===== config.mk =====
export PLATFORM = ihp-sg13g2
export DESIGN_NAME = symbol_spreader_flat
export DESIGN_NICKNAME = d
export VERILOG_FILES = /design/src/rtl/spreader_pkg.sv /design/src/rtl/symbol_spreader_if.sv /design/src/rtl/chip_serializer.sv /design/src/rtl/symbol_spreader.sv /design/src/flat_wrapper.sv
export SDC_FILE = /design/constraint.sdc
export NUM_CORES = 1
export LEC_CHECK = 0
export BUFFER_PORTS_ARGS = -buffer_cell sg13g2_buf_4
export CAP_MARGIN = 15
export CORE_AREA = 17 17 137 140
export CTS_CLUSTER_SIZE = 4
export DETAILED_ROUTE_END_ITERATION = 7
export DIE_AREA = 0 0 154 157
export GPL_TIMING_DRIVEN = 0
export PLACE_DENSITY = 0.64
export SYNTH_ARGS = -nofsm -noshare
export SYNTH_HDL_FRONTEND = slang
export SYNTH_HIERARCHICAL = 1
export SYNTH_SLANG_ARGS = --single-unit
export TNS_END_PERCENT = 5

===== constraint.sdc =====
create_clock -name pclk -period 1.4 [get_ports pclk]
set_clock_uncertainty 0.1 [all_clocks]
set_input_delay 0.07 -clock pclk [delete_from_list [all_inputs] [get_ports pclk]]
set_output_delay 0.07 -clock pclk [all_outputs]
set_load 0.05 [all_outputs]

===== src/rtl/spreader_pkg.sv =====
// Shared constants, FSM state type and chip table for the O-QPSK symbol spreader.
// Chip c0 of every sequence sits in bit 31.
package spreader_pkg;

  localparam int SYM_W         = 4;
  localparam int CHIPS_PER_SYM = 32;

  typedef enum logic {
    ST_IDLE  = 1'b0,
    ST_SHIFT = 1'b1
  } state_e;

  // Entries 1..7 are entry 0 rotated right by 4n; entries 8..15 invert the odd chips.
  localparam logic [CHIPS_PER_SYM-1:0] CHIP_TABLE [16] = '{
    32'hD9C3522E, 32'hED9C3522, 32'h2ED9C352, 32'h22ED9C35,
    32'h522ED9C3, 32'h3522ED9C, 32'hC3522ED9, 32'h9C3522ED,
    32'h8C96077B, 32'hB8C96077, 32'h7B8C9607, 32'h77B8C960,
    32'h077B8C96, 32'h6077B8C9, 32'h96077B8C, 32'hC96077B8
  };

  function automatic logic [SYM_W-1:0] nibble_at(input logic [31:0] word, input int idx);
    return SYM_W'(word >> (SYM_W * idx));
  endfunction

endpackage


===== src/rtl/symbol_spreader_if.sv =====
// Word-in / chip-beat-out handshake bundle for the symbol spreader.
interface symbol_spreader_if #(
  parameter int IN_WIDTH       = 8,
  parameter int CHIPS_PER_BEAT = 32
);
  logic [IN_WIDTH-1:0]       in_data;
  logic                      in_valid;
  logic                      in_ready;
  logic [CHIPS_PER_BEAT-1:0] out_chips;
  logic                      out_valid;
  logic                      out_ready;
  logic                      out_sym_start;
  logic                      out_last;

  modport master (
    output in_data, in_valid, out_ready,
    input  in_ready, out_chips, out_valid, out_sym_start, out_last
  );

  modport slave (
    input  in_data, in_valid, out_ready,
    output in_ready, out_chips, out_valid, out_sym_start, out_last
  );
endinterface


===== src/rtl/chip_serializer.sv =====
// Loadable 32-chip shift register emitting CHIPS_PER_BEAT chips per beat, earliest chip on the MSB.
module chip_serializer
  import spreader_pkg::*;
#(
  parameter int CHIPS_PER_BEAT = 32
) (
  input  logic                      pclk,
  input  logic                      RESET,
  input  logic                      load,
  input  logic [CHIPS_PER_SYM-1:0]  load_chips,
  input  logic                      advance,
  output logic [CHIPS_PER_BEAT-1:0] chips,
  output logic                      sym_start,
  output logic                      sym_end
);
  localparam int B  = CHIPS_PER_SYM / CHIPS_PER_BEAT;
  localparam int BW = (B > 1) ? $clog2(B) : 1;

  logic [CHIPS_PER_SYM-1:0] shift_p0;
  logic [BW-1:0]            beat_idx;

  // Data path carries no reset; the beat counter is control.
  always_ff @(posedge pclk) begin
    if (load)
      shift_p0 <= load_chips;
    else if (advance)
      shift_p0 <= shift_p0 << CHIPS_PER_BEAT;
  end

  always_ff @(posedge pclk) begin
    if (RESET)
      beat_idx <= '0;
    else if (load)
      beat_idx <= '0;
    else if (advance)
      beat_idx <= beat_idx + 1'b1;
  end

  assign chips     = shift_p0[CHIPS_PER_SYM-1 -: CHIPS_PER_BEAT];
  assign sym_start = (beat_idx == '0);
  assign sym_end   = (beat_idx == BW'(B - 1));

endmodule


===== src/rtl/symbol_spreader.sv =====
// 802.15.4 symbol-to-chip spreader: splits words into nibbles (LSB first) and streams DSSS chip beats.
module symbol_spreader
  import spreader_pkg::*;
#(
  parameter int IN_WIDTH       = 8,
  parameter int CHIPS_PER_BEAT = 32
) (
  input  logic               pclk,
  input  logic               RESET,
  symbol_spreader_if.slave   bus
);
  localparam int S   = IN_WIDTH / SYM_W;
  localparam int SIW = (S > 1) ? $clog2(S) : 1;

  state_e                    state, nxt_state;
  logic [IN_WIDTH-1:0]       word_q;
  logic [SIW-1:0]            sym_idx, nxt_idx;
  logic                      out_valid_c, in_ready_c, xfer, word_last, accept;
  logic                      load, advance;
  logic [SYM_W-1:0]          load_sym;
  logic [CHIPS_PER_BEAT-1:0] ser_chips;
  logic                      sym_start, sym_end;

  assign nxt_idx = sym_idx + 1'b1;

  always_ff @(posedge pclk) begin
    if (RESET)
      state <= ST_IDLE;
    else
      state <= nxt_state;
  end

  always_comb begin
    nxt_state   = state;
    load        = 1'b0;
    advance     = 1'b0;
    load_sym    = bus.in_data[SYM_W-1:0];
    out_valid_c = (state == ST_SHIFT) && !RESET;
    xfer        = out_valid_c && bus.out_ready;
    word_last   = out_valid_c && sym_end && (sym_idx == SIW'(S - 1));
    // Taking the next word on the last-beat transfer is what removes the bubble between words.
    in_ready_c  = !RESET && ((state == ST_IDLE) || (xfer && word_last));
    accept      = in_ready_c && bus.in_valid;

    case (state)
      ST_IDLE:  if (accept) nxt_state = ST_SHIFT;
      ST_SHIFT: if (xfer && word_last) nxt_state = accept ? ST_SHIFT : ST_IDLE;
      default:  nxt_state = ST_IDLE;
    endcase

    if (accept) begin
      load = 1'b1;
    end else if (xfer && sym_end && !word_last) begin
      load     = 1'b1;
      load_sym = nibble_at(32'(word_q), int'(nxt_idx));
    end else if (xfer && !sym_end) begin
      advance = 1'b1;
    end
  end

  always_ff @(posedge pclk) begin
    if (accept)
      word_q <= bus.in_data;
  end

  always_ff @(posedge pclk) begin
    if (RESET)
      sym_idx <= '0;
    else if (accept)
      sym_idx <= '0;
    else if (xfer && sym_end && !word_last)
      sym_idx <= nxt_idx;
  end

  chip_serializer #(
    .CHIPS_PER_BEAT(CHIPS_PER_BEAT)
  ) u_ser (
    .pclk       (pclk),
    .RESET      (RESET),
    .load       (load),
    .load_chips (CHIP_TABLE[load_sym]),
    .advance    (advance),
    .chips      (ser_chips),
    .sym_start  (sym_start),
    .sym_end    (sym_end)
  );

  assign bus.in_ready      = in_ready_c;
  assign bus.out_valid     = out_valid_c;
  assign bus.out_chips     = out_valid_c ? ser_chips : '0;
  assign bus.out_sym_start = out_valid_c && sym_start;
  assign bus.out_last      = word_last;

endmodule

===== src/flat_wrapper.sv =====
// flat-port wrapper written by rule: the top's interface ports become plain ports
module symbol_spreader_flat import spreader_pkg::*;
#(
  parameter int IN_WIDTH       = 8,
  parameter int CHIPS_PER_BEAT = 32
)
  (pclk, RESET, bus_in_data, bus_in_valid, bus_out_ready, bus_in_ready, bus_out_chips, bus_out_valid, bus_out_sym_start, bus_out_last);
  symbol_spreader_if #(.IN_WIDTH(IN_WIDTH), .CHIPS_PER_BEAT(CHIPS_PER_BEAT)) bus_i ();
  input  logic pclk;
  input  logic RESET;
  input wire logic [$bits(bus_i.in_data)-1:0] bus_in_data;
  input wire logic [$bits(bus_i.in_valid)-1:0] bus_in_valid;
  input wire logic [$bits(bus_i.out_ready)-1:0] bus_out_ready;
  output wire logic [$bits(bus_i.in_ready)-1:0] bus_in_ready;
  output wire logic [$bits(bus_i.out_chips)-1:0] bus_out_chips;
  output wire logic [$bits(bus_i.out_valid)-1:0] bus_out_valid;
  output wire logic [$bits(bus_i.out_sym_start)-1:0] bus_out_sym_start;
  output wire logic [$bits(bus_i.out_last)-1:0] bus_out_last;
  assign bus_i.in_data = bus_in_data;
  assign bus_i.in_valid = bus_in_valid;
  assign bus_i.out_ready = bus_out_ready;
  assign bus_in_ready = bus_i.in_ready;
  assign bus_out_chips = bus_i.out_chips;
  assign bus_out_valid = bus_i.out_valid;
  assign bus_out_sym_start = bus_i.out_sym_start;
  assign bus_out_last = bus_i.out_last;
  symbol_spreader #(.IN_WIDTH(IN_WIDTH), .CHIPS_PER_BEAT(CHIPS_PER_BEAT)) u_core (.pclk(pclk), .RESET(RESET), .bus(bus_i));
endmodule

# == Yosys cells after proc, flatten, opt, wreduce, memory -nomap -nowiden ==
# Memory sizes are Yosys's and may differ from the RTL's.
# Cells that the tools add are included.
# classes
order_cmp,1
reduce_logical,16
shifts,1
bitwise_logic,3
add_sub_neg,2
mux,15
# op_table
cell,n
$mux 32,5
$logic_and 1x1->1,10
$mux 4,2
$shr 8x3->4,1
$mux 1,7
$ge 5x5->1 const B,1
$not 4->5,1
$reduce_or 2->1,2
$add 1x1->1 const B,2
$logic_not 1->1,2
$not 1->1,2
$pmux 1 s2,1
$reduce_bool 2->1,1
$logic_or 1x1->1,1
# totals
out_inout_bits,36
ff_bits,43
romBits,512
wordCells,44
n_memories,1
# mem_list
name,depth,word_bits,read_ports,rd_clocked_by_memory_dff,wr,line_no,text
(name not given),16,32,1,0,0,symbol_spreader.sv:81,".load_chips (CHIP_TABLE[load_sym]),"

# == Logic depth before layout (Yosys ltp) ==
# Gate-level depths: netlist of the first run.
# depth
word_depth,14
ltp_mapped,10
depth_no_buf,8

# == Cells and area by module ==
# Netlist of the first run, hierarchy kept.
# by_module_without_submodules
mod,area_per_inst_um2,cells_per_inst,n_inst,seq_area_each_um2
chip_serializer,2485.7,110,1,1616.6
symbol_spreader,2440.3,191,1,489.9

# == Worst setup path after synthesis of the first run ==
# OpenSTA, ideal clock, no wires.
# synth_path
path_kind,flip-flop to flip-flop
startpoint,register u_core.u_ser.beat_idx
endpoint,register u_core.u_ser.shift_p0[7] (netlist: u_core/u_ser/chips[7])
required_time_ns,1.184
setup_slack_ns,-0.325
arrival_time_ns,1.509
n_path_buf,3
stages_incl_launch_ff,11
setup_time_ns,0.116
period_less_slack_ns,1.725
path_cell_list,dfrbpq_1 inv_1 nand3_1 a21oi_1 nand2_1 buf_1 nand2_1 buf_8 buf_1 and2_1 a21o_1
# synth_via
elab_cells_between_ends,24
classes_between,mux (10); bitwise (2); reduce/logical (11); memory (1)
# synth_lines
element,line_no,text
"start, declared",chip_serializer.sv:20,logic [BW-1:0] beat_idx;
"start signal, assigned",chip_serializer.sv:36,beat_idx <= beat_idx + 1'b1;
$not 1->1 *,chip_serializer.sv:41,assign sym_end = (beat_idx == BW'(B - 1));
net u_core.sym_end,symbol_spreader.sv:22,"logic sym_start, sym_end;"
$logic_and 1x1->1 * (2 in series),symbol_spreader.sv:40,word_last = out_valid_c && sym_end && (sym_idx == SIW'(S - 1));
$logic_and 1x1->1 *,symbol_spreader.sv:42,in_ready_c = !RESET && ((state == ST_IDLE) || (xfer && word_last));
$logic_or 1x1->1 *,symbol_spreader.sv:42,
$logic_and 1x1->1 *,symbol_spreader.sv:42,
net bus_in_ready,flat_wrapper.sv:14,output wire logic [$bits(bus_i.in_ready)-1:0] bus_in_ready;
$logic_and 1x1->1 *,symbol_spreader.sv:43,accept = in_ready_c && bus.in_valid;
$mux 1 *,symbol_spreader.sv:51,if (accept) begin
net u_core.load,symbol_spreader.sv:19,"logic load, advance;"
$mux 32 or $reduce_bool 2->1 (tied branches),--,
"end signal, assigned",chip_serializer.sv:25,shift_p0 <= load_chips;
"end signal, assigned",chip_serializer.sv:27,shift_p0 <= shift_p0 << CHIPS_PER_BEAT;
"end, declared",chip_serializer.sv:19,logic [CHIPS_PER_SYM-1:0] shift_p0;
# Mark *: on every way through the listed nets, which the timed path passes. The rest lies on a longest branch. The select of a mux whose other input is x is not followed.
# A chain may end at the register's enable or synchronous reset.

# == Worst setup path in the final report of the first run ==
# layout_path
startpoint,register u_core.state
endpoint,register u_core.u_ser.shift_p0[21] (netlist: u_core/u_ser/chips[21])
# layout_via
elab_chain_len,13
elab_cells_between_ends,26
classes_between,mux (10); bitwise (2); reduce/logical (13); memory (1)
# layout_lines
element,line_no,text
"start, declared",symbol_spreader.sv:15,"state_e state, nxt_state;"
"start signal, assigned",symbol_spreader.sv:30,state <= nxt_state;
$logic_and 1x1->1,symbol_spreader.sv:38,out_valid_c = (state == ST_SHIFT) && !RESET;
$logic_and 1x1->1 (2 in series),symbol_spreader.sv:40,
$logic_and 1x1->1,symbol_spreader.sv:42,
$logic_or 1x1->1,symbol_spreader.sv:42,
$logic_and 1x1->1,symbol_spreader.sv:42,
$logic_and 1x1->1,symbol_spreader.sv:43,
$mux 4,symbol_spreader.sv:51,
$not 4->5 (implied by the code),symbol_spreader.sv:81,
$mem_v2 16x32,--,
$mux 32 (implied by the code) (2 in series),symbol_spreader.sv:81,
$mux 32,chip_serializer.sv:24,if (load)
# Parallel ways exist; a longest one is shown, timed or not. The select of a mux whose other input is x is not followed.

==> tab_implementation.tex, run 1 <==
\begin{tabular}{lr}
\hline
Metric & Value \\
\hline
\multicolumn{2}{l}{\textbf{CTS}} \\
Worst skew pair latency & 0.24 ns \\
Clock buffer count from CTS & 9 \\
TritonCTS clock tree & built \\
CTS root buffer & buf\_4 \\
Clock transition at the register clock pins on the worst setup and hold paths after CTS & 0.05 ns \\
Count of clock tree sinks & 43 \\
Number of H-tree branching levels & 3 \\
Number of buffers on the longest clock path & 2 \\
\multicolumn{2}{l}{\textbf{STA}} \\
Worst Slack Setup Final & -0.0775 ns \\
Final setup viols & 34 \\
Slew at the pin closest to its max-slew limit & 0.193 ns \\
Pins over their fanout limit & 0 \\
Crit share post-route & 1.06 \\
Setup repair after global routing missed its margin & true \\
Post-layout minimum cycle time & 1.48 ns \\
Slew HR & 0.923 \\
Peak Freq & 677 MHz \\
Hold violation total from the final report & 0 \\
Final Max Slew Viols & 0 \\
\multicolumn{2}{l}{\textbf{Synthesis}} \\
Cell count after synthesis & 301 \\
Flop and latch count out of synthesis & 43 \\
Total number of yosys warnings & 5 \\
Synthesized area & 4930 um2 \\
Synth unique cells & 30 \\
Proportion of synthesized chip area in sequential cells & 0.428 \\
Syn avg cell area & 16.4 um2 \\
\multicolumn{2}{l}{\textbf{Worst setup path}} \\
Crit path launch type & flip-flop \\
Beginning of the worst register-to-register path & u\_core/state \\
Path type of the worst setup path & flip-flop to flip-flop \\
Data arrival time of the critical path & 1.50 ns \\
Critical Path End Type & flip-flop \\
Crit path required time & 1.42 ns \\
Highest net fanout along the worst path & 8 \\
CP Launch Point & u\_core/state \\
\multicolumn{2}{l}{\textbf{GRT}} \\
Total global routing overflow & 0 \\
First-pass GRT wire length & 16700 um \\
Number of global-route vias before repair & 2644 \\
Pin count of the biggest net entering global routing & 9 \\
Total track usage & 0.0617 \\
Initial antenna violation count & 0 \\
\multicolumn{2}{l}{\textbf{Run status}} \\
Result of the run & finished, violations left \\
Violations in the final reports & setup timing \\
\multicolumn{2}{l}{\textbf{Power and ir drop}} \\
Combinational power share & 0.247 \\
Largest vdd supply drop & 19.4 mV \\
Clock group share of total power & 0.154 \\
Power dissipated by switching net loads & 763 uW \\
Fraction of power consumed by sequential logic & 0.600 \\
P\_int & 2690 uW \\
Total power per unit cell area & 490 nW/um2 \\
Net Sw Frac & 0.221 \\
Static power due to leakage & 0.518 uW \\
\multicolumn{2}{l}{\textbf{Placed design}} \\
Post-placement cell area & 6070 um2 \\
Final RePlAce weighted congestion & 0.482 \\
Pre-CTS worst setup slack & -0.567 ns \\
Port buffer count & 47 \\
Half-perimeter wire length after placement & 7790 um \\
\multicolumn{2}{l}{\textbf{Layout}} \\
FILL cells & 859 \\
Post-layout utilization of the core & 0.488 \\
Count of inserted antenna diode cells & 0 \\
Area grow syn2layout & 43.1\% \\
Area of all placed cells without fillers & 7050 um2 \\
Final net count & 469 \\
Fraction of final layout cells sized beyond drive strength 1 & 0.263 \\
\multicolumn{2}{l}{\textbf{Floorplan}} \\
Die Y-Extent & 157 um \\
Horiz. Die Dim & 154 um \\
Initial core utilization & 0.341 \\
Die Area & 24200 um2 \\
Core Area & 14500 um2 \\
Site row count & 32 \\
Ports placed on the boundary & 48 \\
Tapcell count & 0 \\
\multicolumn{2}{l}{\textbf{Detailed routing}} \\
TritonRoute pass-1 iters & 4 \\
Drt via density & 5.11 \\
Count of routing violations after the opening detailed-route iteration & 96 \\
Detailed-route via count & 2350 \\
Final Routed Wirelength & 10300 um \\
DRC violations left & 0 \\
Average wire per cell in the routed design & 22.4 um \\
ANT nets after route & 0 \\
\multicolumn{2}{l}{\textbf{Min path}} \\
HP Class & input port to flip-flop \\
Hold path startpoint & RESET \\
\multicolumn{2}{l}{\textbf{Flow run}} \\
Count of maximum capacitance violations & 0 \\
\hline
\end{tabular}
cells by family after synthesis:
family,share of synthesized area
XOR/XNOR,0.0707
flip-flops,0.428
multiplexers,0.0810
AND/OR/NAND/NOR,0.236
other,0.00295
buffers and inverters,0.0685
AO/OA/AOI/OAI,0.113
worst paths after layout:
check                      endpoint  slack [ns]  cells after the start
max          u_core/u_ser/chips[21]       -0.08                     10
min                u_core/word_q[3]        0.08                      4
max reg2reg  u_core/u_ser/chips[21]       -0.08                     10
min reg2reg  u_core/u_ser/chips[15]        0.21                      1
cell usage in the layout, fill, tap and decap left out, types with 7 or more instances in the layout:
cell and n:
xor2_1 7, buf_8 16, tiehi 43, mux2_1 17, and2_1 69, buf_4 57
nand2b_1 7, buf_2 19, o21ai_1 7, inv_1 11, nor2_1 14, xnor2_1 17
dlygate4sd3_1 7, buf_1 31, buf_16 7, a21o_1 33, dfrbpq_1 40, nand2_1 11
critical path, stage by stage (launching register included):
cell      delay (ns)
dfrbpq_2        0.19
nor2b_2         0.13
nand4_1         0.11
buf_4           0.12
buf_8           0.08
buf_16          0.08
mux2_2          0.20
buf_1           0.09
or2_1           0.10
and2_1          0.07
a21o_1          0.10
stage by stage:
| step | hold WS (ns) | cells | TNS, ns | power, uW |
|---|---|---|---|---|
| 2_1_floorplan | 0.0258 | 342 | 0 | 2600 |
| 3_3_place_gp | 0.126 | 389 | -1.51 | 2800 |
| 3_5_place_dp | 0.128 | 406 | -12.25 | 2830 |
| 4_1_cts | 0.0525 | 459 | -0.963 | 3460 |
| 5_1_grt | 0.0629 | 460 | -5.40 | 3640 |
| 6_report | 0.0765 | 460 | -1.88 | 3450 |
Yosys cell counts, drive strengths merged:
| library cell | instances | area share |
|---|---|---|
| nor2 | 17 | 0.026 |
| nor3 | 5 | 0.0092 |
| nand3b | 4 | 0.010 |
| tiehi | 2 | 0.0029 |
| nand4 | 1 | 0.0022 |
| nor2b | 4 | 0.0081 |
| dfrbpq | 43 | 0.43 |
| and3 | 1 | 0.0026 |
| xor2 | 7 | 0.021 |
| buf | 24 | 0.060 |
| o21ai | 7 | 0.013 |
| a21o | 33 | 0.085 |
| a22oi | 1 | 0.0022 |
| or2 | 3 | 0.0055 |
| nand2 | 16 | 0.024 |
| nand3 | 3 | 0.0055 |
| inv | 8 | 0.0088 |
| xnor2 | 17 | 0.050 |
| and4 | 1 | 0.0029 |
| mux2 | 22 | 0.081 |
| a21oi | 5 | 0.010 |
| and2 | 69 | 0.13 |
| nand2b | 7 | 0.013 |
| a221oi | 1 | 0.0029 |
registers in the layout, indices dropped and copies added (netlist names):
signal and cells:
u_core/word_q 8, u_core/state 1, u_core/u_ser/chips 32, u_core/u_ser/beat_idx 1, u_core/sym_idx 1
power by group through the flow:
stage / logic [uW] / clock network [uW] / registers [uW]
after floorplan: 546 / 0 / 2060
after global placement: 712 / 0 / 2090
after detailed placement: 736 / 0 / 2090
after CTS: 834 / 556 / 2070
after global routing: 925 / 620 / 2090
final: 851 / 532 / 2070
repair_timing:
item / in CTS / in global routing
hold buffers: 7 / 0
setup buffers: 36 / 3
gates cloned: 0 / 0
pin swaps: 22 / 15
resized for setup: 61 / 18
endpoints found under the hold margin: 8 / 0
setup endpoints to repair: 53 / 58
cell type report:
| class | count | area [um2] | share of cell area |
|---|---|---|---|
| Multi-Input combinational cell | 224 | 2510 | 0.356 |
| Sequential cell | 43 | 2110 | 0.300 |
| Timing Repair Buffer | 106 | 1610 | 0.228 |
| Tie cell | 43 | 312 | 0.0443 |
| Buffer | 22 | 298 | 0.0422 |
| Clock buffer | 9 | 131 | 0.0185 |
| Inverter | 8 | 50.8 | 0.00721 |
| Clock inverter | 5 | 27.2 | 0.00386 |
routing by layer:
metal,global-route usage,vias up,wire [um]
Metal4,0.00290,0,373
Metal5,0,-,0
Metal1,-,1285,-
Metal3,0.0961,54,4620
Metal2,0.156,1011,5330
Power figures use the tool's default switching activity.
==> run 2: changes to the inputs <==
--- a/config.mk
+++ b/config.mk
@@ -9,4 +9,5 @@
 export CAP_MARGIN = 15
 export CORE_AREA = 17 17 137 140
+export CTS_BUF_LIST = sg13g2_buf_4 sg13g2_buf_8
 export CTS_CLUSTER_SIZE = 4
 export DETAILED_ROUTE_END_ITERATION = 7
--- a/constraint.sdc
+++ b/constraint.sdc
@@ -3,3 +3,3 @@
 set_input_delay 0.07 -clock pclk [delete_from_list [all_inputs] [get_ports pclk]]
 set_output_delay 0.07 -clock pclk [all_outputs]
-set_load 0.05 [all_outputs]
+set_load 0.1 [all_outputs]
==> run 2 against run 1 <==
  * The run still ends with setup timing unresolved
  * Total power rose by 4.9%
  * Wire length grew 2.1%
  * Utilization increased by 1.8 points
  * Global-route usage is 0.091 points lower
  * Via count grew 3.5%
  * Die area did not move
  * Critical path depth unchanged
  * Sequential share of layout area shrank 1.1 points
  * Largest cell class unchanged
  * Highest routed layer unchanged
==> tab_implementation.tex, run 2 (synthesized netlist as in run 1, its figures left out) <==
\begin{tabular}{lr}
\hline
Metric & Value \\
\hline
\multicolumn{2}{l}{\textbf{Detailed routing}} \\
TritonRoute pass-1 iters & 4 (unchanged) \\
ANT nets after route & 0 (unchanged) \\
Average wire per cell in the routed design & 22.7 um (was 22.4 um) \\
Final Routed Wirelength & 10500 um (was 10300 um) \\
Count of routing violations after the opening detailed-route iteration & 135 (was 96) \\
Drt via density & 5.24 (was 5.11) \\
DRC violations left & 0 (unchanged) \\
Detailed-route via count & 2433 (was 2350) \\
\multicolumn{2}{l}{\textbf{Power and ir drop}} \\
Largest vdd supply drop & 8.47 mV (was 19.4 mV) \\
Total power per unit cell area & 496 nW/um2 (was 490 nW/um2) \\
Static power due to leakage & 0.508 uW (was 0.518 uW) \\
\multicolumn{2}{l}{\textbf{Worst setup path}} \\
Data arrival time of the critical path & 1.52 ns (was 1.50 ns) \\
Critical Path End Type & flip-flop (unchanged) \\
Highest net fanout along the worst path & 5 (was 8) \\
Crit path launch type & flip-flop (unchanged) \\
Path type of the worst setup path & flip-flop to flip-flop (unchanged) \\
Crit path required time & 1.42 ns (about the same) \\
\multicolumn{2}{l}{\textbf{GRT}} \\
Number of global-route vias before repair & 2558 (was 2644) \\
Pin count of the biggest net entering global routing & 9 (unchanged) \\
Total global routing overflow & 0 (unchanged) \\
First-pass GRT wire length & 16600 um (was 16700 um) \\
Total track usage & 0.0608 (was 0.0617) \\
Initial antenna violation count & 0 (unchanged) \\
\multicolumn{2}{l}{\textbf{STA}} \\
Final Max Slew Viols & 0 (unchanged) \\
Peak Freq & 667 MHz (was 677 MHz) \\
Post-layout minimum cycle time & 1.50 ns (was 1.48 ns) \\
Worst Hold Margin & 0.0869 ns (was 0.0765 ns) \\
Hold violation total from the final report & 0 (unchanged) \\
Slew HR & 0.917 (was 0.923) \\
Worst Slack Setup Final & -0.0991 ns (was -0.0775 ns) \\
Final setup viols & 26 (was 34) \\
Crit share post-route & 1.07 (was 1.06) \\
Pins over their fanout limit & 0 (unchanged) \\
Setup repair after global routing missed its margin & true (unchanged) \\
Slew at the pin closest to its max-slew limit & 0.208 ns (was 0.193 ns) \\
\multicolumn{2}{l}{\textbf{Floorplan}} \\
Die Y-Extent & 157 um (unchanged) \\
Core Area & 14500 um2 (unchanged) \\
Initial core utilization & 0.341 (unchanged) \\
Die Area & 24200 um2 (unchanged) \\
Site row count & 32 (unchanged) \\
Ports placed on the boundary & 48 (unchanged) \\
Tapcell count & 0 (unchanged) \\
Horiz. Die Dim & 154 um (unchanged) \\
\multicolumn{2}{l}{\textbf{CTS}} \\
TritonCTS clock tree & built (unchanged) \\
Count of clock tree sinks & 43 (unchanged) \\
Clock transition at the register clock pins on the worst setup and hold paths after CTS & 0.05 ns (about the same) \\
Number of H-tree branching levels & 3 (unchanged) \\
Clock buffer count from CTS & 9 (unchanged) \\
CTS root buffer & buf\_4 (unchanged) \\
Worst skew pair latency & 0.23 ns (was 0.24 ns) \\
Number of buffers on the longest clock path & 2 (unchanged) \\
\multicolumn{2}{l}{\textbf{Flow run}} \\
Count of maximum capacitance violations & 0 (unchanged) \\
\multicolumn{2}{l}{\textbf{Run status}} \\
Violations in the final reports & setup timing (unchanged) \\
Result of the run & finished, violations left (unchanged) \\
\multicolumn{2}{l}{\textbf{Layout}} \\
Leading cell type in the layout, fill and taps excluded & and2\_1 (unchanged) \\
Final net count & 473 (was 469) \\
Area grow syn2layout & 48.3\% (was 43.1\%) \\
Fraction of final layout cells sized beyond drive strength 1 & 0.269 (was 0.263) \\
Largest register FFs & 32 (unchanged) \\
Count of inserted antenna diode cells & 0 (unchanged) \\
Top library cells by usage in the layout, fill and taps aside & and2\_1, buf\_4, tiehi, dfrbpq\_1, buf\_1 (was and2\_1, buf\_4, tiehi, dfrbpq\_1, a21o\_1) \\
FILL cells & 851 (was 859) \\
Post-layout utilization of the core & 0.505 (was 0.488) \\
\multicolumn{2}{l}{\textbf{Min path}} \\
HP Class & input port to flip-flop (unchanged) \\
\multicolumn{2}{l}{\textbf{Placed design}} \\
Final RePlAce weighted congestion & 0.496 (was 0.482) \\
Port buffer count & 47 (unchanged) \\
Half-perimeter wire length after placement & 7750 um (was 7790 um) \\
\hline
\end{tabular}
==> run 2: changes by cell type in the layout (fill, tap and decap cells not counted), sizes merged <==
cell / before / now
buf: 130 / 134
==> run 2: critical path, cell delays in order (launching register included) <==
cell      delay, ns
dfrbpq_1       0.19
buf_8          0.08
buf_2          0.09
buf_1          0.09
mux2_2         0.21
nand2b_1       0.12
mux2_2         0.17
buf_1          0.08
xnor2_1        0.09
and2_1         0.08
a21o_1         0.09
==> run 2: path summary, 6_finish.rpt <==
| check | slack [ns] | to | startpoint | cells past startpoint |
|---|---|---|---|---|
| setup / recovery | -0.1 | u_core/u_ser/chips[20] | u_core/sym_idx | 10 |
| hold / removal | 0.09 | u_core/word_q[3] | RESET | 4 |
| setup reg to reg | -0.1 | u_core/u_ser/chips[20] | u_core/sym_idx | 10 |
| hold reg to reg | 0.21 | u_core/u_ser/chips[30] | u_core/u_ser/chips[30] | 1 |
==> run 2: cell type report <==
class | count | area (um2) | area share
buffer | 23 | 352 | 0.0482
clock buffer | 9 | 131 | 0.0179
clock inverter | 5 | 27.2 | 0.00373
inverter | 8 | 54.4 | 0.00745
multi-input combinational | 224 | 2530 | 0.346
sequential | 43 | 2110 | 0.289
tie | 43 | 312 | 0.0427
timing repair buffer | 109 | 1790 | 0.245
==> run 2: timing repair <==
action	4_1_cts	5_1_grt
hold buffers	7	0
gates resized for setup	72	32
pin swaps	22	19
setup buffers	36	5
setup endpoints to repair	62	57
hold endpoints to repair	8	0
==> run 2: per-layer routing <==
metal	global-route usage	routed length, um
Metal5	0	0
Metal4	0.000774	519
Metal3	0.0896	4240
Metal2	0.162	5770
==> run 2: per-stage QoR <==
step | worst slack, ns | total power [uW] | TNS (ns) | std cells | instance area [um2]
after floorplan | -0.159 | 2710 | -5.35 | 342 | 5270
after global placement | -0.161 | 2900 | -1.11 | 389 | 5950
after detailed placement | -0.534 | 2930 | -14.40 | 406 | 6070
after CTS | -0.0559 | 3600 | -0.865 | 461 | 7130
after global routing | -0.165 | 3790 | -3.67 | 464 | 7300
final | -0.0991 | 3620 | -1.25 | 464 | 7300
==> run 2: power by group <==
group | total, uW | internal, uW | switching [uW]
combinational | 1020 | 513 | 503
clock | 538 | 247 | 291
sequential | 2070 | 1980 | 83.8
total | 3620 | 2740 | 878
==> run 3: changes to the inputs <==
SETUP_SLACK_MARGIN = 0.4   (was not set)
==> run 3 against run 2 <==
  * The flow finishes with violations (hold timing, setup timing)
  * Sequential share of layout area decreased by 0.98 points
  * Highest routed layer is now Metal5
  * Largest power group unchanged
  * Maximum frequency decreased by 3.9%
  * Clock-buffer cell count unchanged
  * Total power increased by 1.1%
  * Sequential cell count unchanged
  * Critical path depth increased by 7
  * Sequential power about the same
  * Wire length increased by 0.75%
  * Worst hold slack got worse by 0.20 ns
  * Critical endpoint is now u_core/state
  * Final cell count unchanged
==> tab_implementation.tex, run 3 (synthesized netlist as in run 1, its figures left out) <==
\begin{tabular}{lr}
\hline
Metric & Value \\
\hline
\multicolumn{2}{l}{\textbf{Worst setup path}} \\
Crit path required time & 1.42 ns (about the same) \\
Data arrival time of the critical path & 1.58 ns (was 1.52 ns) \\
Critical Path End Type & flip-flop (unchanged) \\
Highest net fanout along the worst path & 5 (unchanged) \\
Crit path launch type & flip-flop (unchanged) \\
Path type of the worst setup path & flip-flop to flip-flop (unchanged) \\
\multicolumn{2}{l}{\textbf{Placed design}} \\
Final RePlAce weighted congestion & 0.496 (unchanged) \\
Half-perimeter wire length after placement & 7750 um (unchanged) \\
Post-placement cell area & 6070 um2 (unchanged) \\
DP Cell Count & 406 (unchanged) \\
Port buffer count & 47 (unchanged) \\
\multicolumn{2}{l}{\textbf{GRT}} \\
Number of global-route vias before repair & 2583 (was 2558) \\
Total global routing overflow & 0 (unchanged) \\
Total track usage & 0.0619 (was 0.0608) \\
Pin count of the biggest net entering global routing & 9 (unchanged) \\
Initial antenna violation count & 0 (unchanged) \\
First-pass GRT wire length & 16800 um (was 16600 um) \\
\multicolumn{2}{l}{\textbf{Power and ir drop}} \\
Total power per unit cell area & 484 nW/um2 (was 496 nW/um2) \\
Largest vdd supply drop & 6.74 mV (was 8.47 mV) \\
Static power due to leakage & 0.505 uW (was 0.508 uW) \\
Power consumption & 3660 uW (was 3620 uW) \\
\multicolumn{2}{l}{\textbf{Floorplan}} \\
Tapcell count & 0 (unchanged) \\
Initial core utilization & 0.341 (unchanged) \\
Core Area & 14500 um2 (unchanged) \\
Horiz. Die Dim & 154 um (unchanged) \\
Site row count & 32 (unchanged) \\
Ports placed on the boundary & 48 (unchanged) \\
Die Area & 24200 um2 (unchanged) \\
Die Y-Extent & 157 um (unchanged) \\
\multicolumn{2}{l}{\textbf{Detailed routing}} \\
Detailed-route via count & 2439 (was 2433) \\
Routed length on Metal4 & 466 um (was 519 um) \\
TritonRoute pass-1 iters & 4 (unchanged) \\
Average wire per cell in the routed design & 22.9 um (was 22.7 um) \\
Routed Metal2 length & 5840 um (was 5770 um) \\
Final Routed Wirelength & 10600 um (was 10500 um) \\
Amount of wire on Metal3 after detailed routing & 4290 um (was 4240 um) \\
DRC violations left & 0 (unchanged) \\
ANT nets after route & 0 (unchanged) \\
Drt via density & 5.26 (was 5.24) \\
Count of routing violations after the opening detailed-route iteration & 105 (was 135) \\
\multicolumn{2}{l}{\textbf{CTS}} \\
Hold\_buf cts & 5 (was 7) \\
Clock buffer count from CTS & 9 (unchanged) \\
Number of H-tree branching levels & 3 (unchanged) \\
Count of clock tree sinks & 43 (unchanged) \\
TritonCTS clock tree & built (unchanged) \\
Worst skew pair latency & 0.23 ns (about the same) \\
Number of buffers on the longest clock path & 2 (unchanged) \\
CTS root buffer & buf\_4 (unchanged) \\
Clock transition at the register clock pins on the worst setup and hold paths after CTS & 0.05 ns (about the same) \\
\multicolumn{2}{l}{\textbf{Min path}} \\
HP Class & input port to flip-flop (unchanged) \\
\multicolumn{2}{l}{\textbf{STA}} \\
Final Max Slew Viols & 0 (unchanged) \\
Pins over their fanout limit & 0 (unchanged) \\
Slew HR & 0.915 (was 0.917) \\
Worst Hold Margin & -0.110 ns (was 0.0869 ns) \\
Worst Slack Setup Final & -0.160 ns (was -0.0991 ns) \\
Slew at the pin closest to its max-slew limit & 0.214 ns (was 0.208 ns) \\
Setup repair after global routing missed its margin & true (unchanged) \\
Final setup viols & 26 (unchanged) \\
Crit share post-route & 1.11 (was 1.07) \\
Hold violation total from the final report & 3 (was 0) \\
Peak Freq & 641 MHz (was 667 MHz) \\
Post-layout minimum cycle time & 1.56 ns (was 1.50 ns) \\
\multicolumn{2}{l}{\textbf{Layout}} \\
Area occupied by multi-input gates & 2530 um2 (unchanged) \\
Area of all placed cells without fillers & 7560 um2 (was 7300 um2) \\
Final net count & 473 (unchanged) \\
Final cell count without fillers & 464 (unchanged) \\
Top library cells by usage in the layout, fill and taps aside & and2\_1, buf\_8, tiehi, dfrbpq\_1, buf\_1 (was and2\_1, buf\_4, tiehi, dfrbpq\_1, buf\_1) \\
Area grow syn2layout & 53.5\% (was 48.3\%) \\
Largest register FFs & 32 (unchanged) \\
Count of inserted antenna diode cells & 0 (unchanged) \\
Leading cell type in the layout, fill and taps excluded & and2\_1 (unchanged) \\
FILL cells & 820 (was 851) \\
Fraction of final layout cells sized beyond drive strength 1 & 0.272 (was 0.269) \\
Flip-flop and latch area & 2110 um2 (unchanged) \\
\multicolumn{2}{l}{\textbf{Run status}} \\
Violations in the final reports & hold timing, setup timing (was setup timing) \\
Result of the run & finished, violations left (unchanged) \\
\multicolumn{2}{l}{\textbf{Flow run}} \\
Count of maximum capacitance violations & 0 (unchanged) \\
\hline
\end{tabular}
==> run 3: final cells by class <==
cell class	instances	area share
multi-input cells	224	0.335
repair buffers	108	0.267
tie cells	43	0.0413
clock inverters	5	0.00360
flip-flops and latches	43	0.279
inverters	8	0.00696
plain buffers	24	0.0499
clock buffers	9	0.0173
==> run 3: critical path, cell delays in order (launching register included) <==
cell and delay (ns):
dfrbpq_1 0.19, buf_8 0.08, nand3_1 0.10, buf_1 0.09
buf_1 0.06, buf_1 0.07, buf_1 0.07, buf_1 0.06
buf_1 0.07, buf_1 0.06, buf_1 0.07, buf_1 0.07
buf_1 0.06, buf_1 0.06, buf_1 0.06, buf_1 0.06
a21oi_1 0.06, nor2_1 0.04
==> run 3: final timing paths <==
check                                             from                     end  cells past startpoint  slack, ns
worst max-delay path                    u_core/sym_idx            u_core/state                     17      -0.16
worst min-delay path                             RESET          u_core/sym_idx                      2      -0.11
worst max register to register          u_core/sym_idx            u_core/state                     17      -0.16
worst min register to register  u_core/u_ser/chips[30]  u_core/u_ser/chips[30]                      1       0.21
==> run 3: power by group <==
group	total [uW]	switching [uW]	internal (uW)
Sequential	2070	84.7	1980
Clock	540	292	247
Combinational	1050	510	544
Total	3660	887	2770
==> run 3: metal layers <==
layer   up-vias  GRT usage  share of wire
Metal5        -          0         0.0012
Metal4        2    0.00116          0.044
Metal3       93     0.0905           0.40
Metal2     1055      0.166           0.55
Metal1     1289          -              -
==> run 3: timing repair <==
action,in CTS,in global routing
setup buffers,36,3
endpoints found under the setup margin,78,79
resized for setup,102,24
hold endpoints to repair,8,3
pin swaps,30,24
==> run 3: stage by stage <==
step            util  hold WS [ns]  setup slack [ns]  setup TNS (ns)
6_report       0.523        -0.110            -0.160           -2.00
3_3_place_gp   0.412         0.127            -0.161           -1.11
3_5_place_dp   0.420         0.129            -0.534          -14.40
4_1_cts        0.513        -0.128           -0.0738           -1.09
2_1_floorplan      -        0.0258            -0.159           -5.35
5_1_grt        0.523        -0.135            -0.230           -4.59
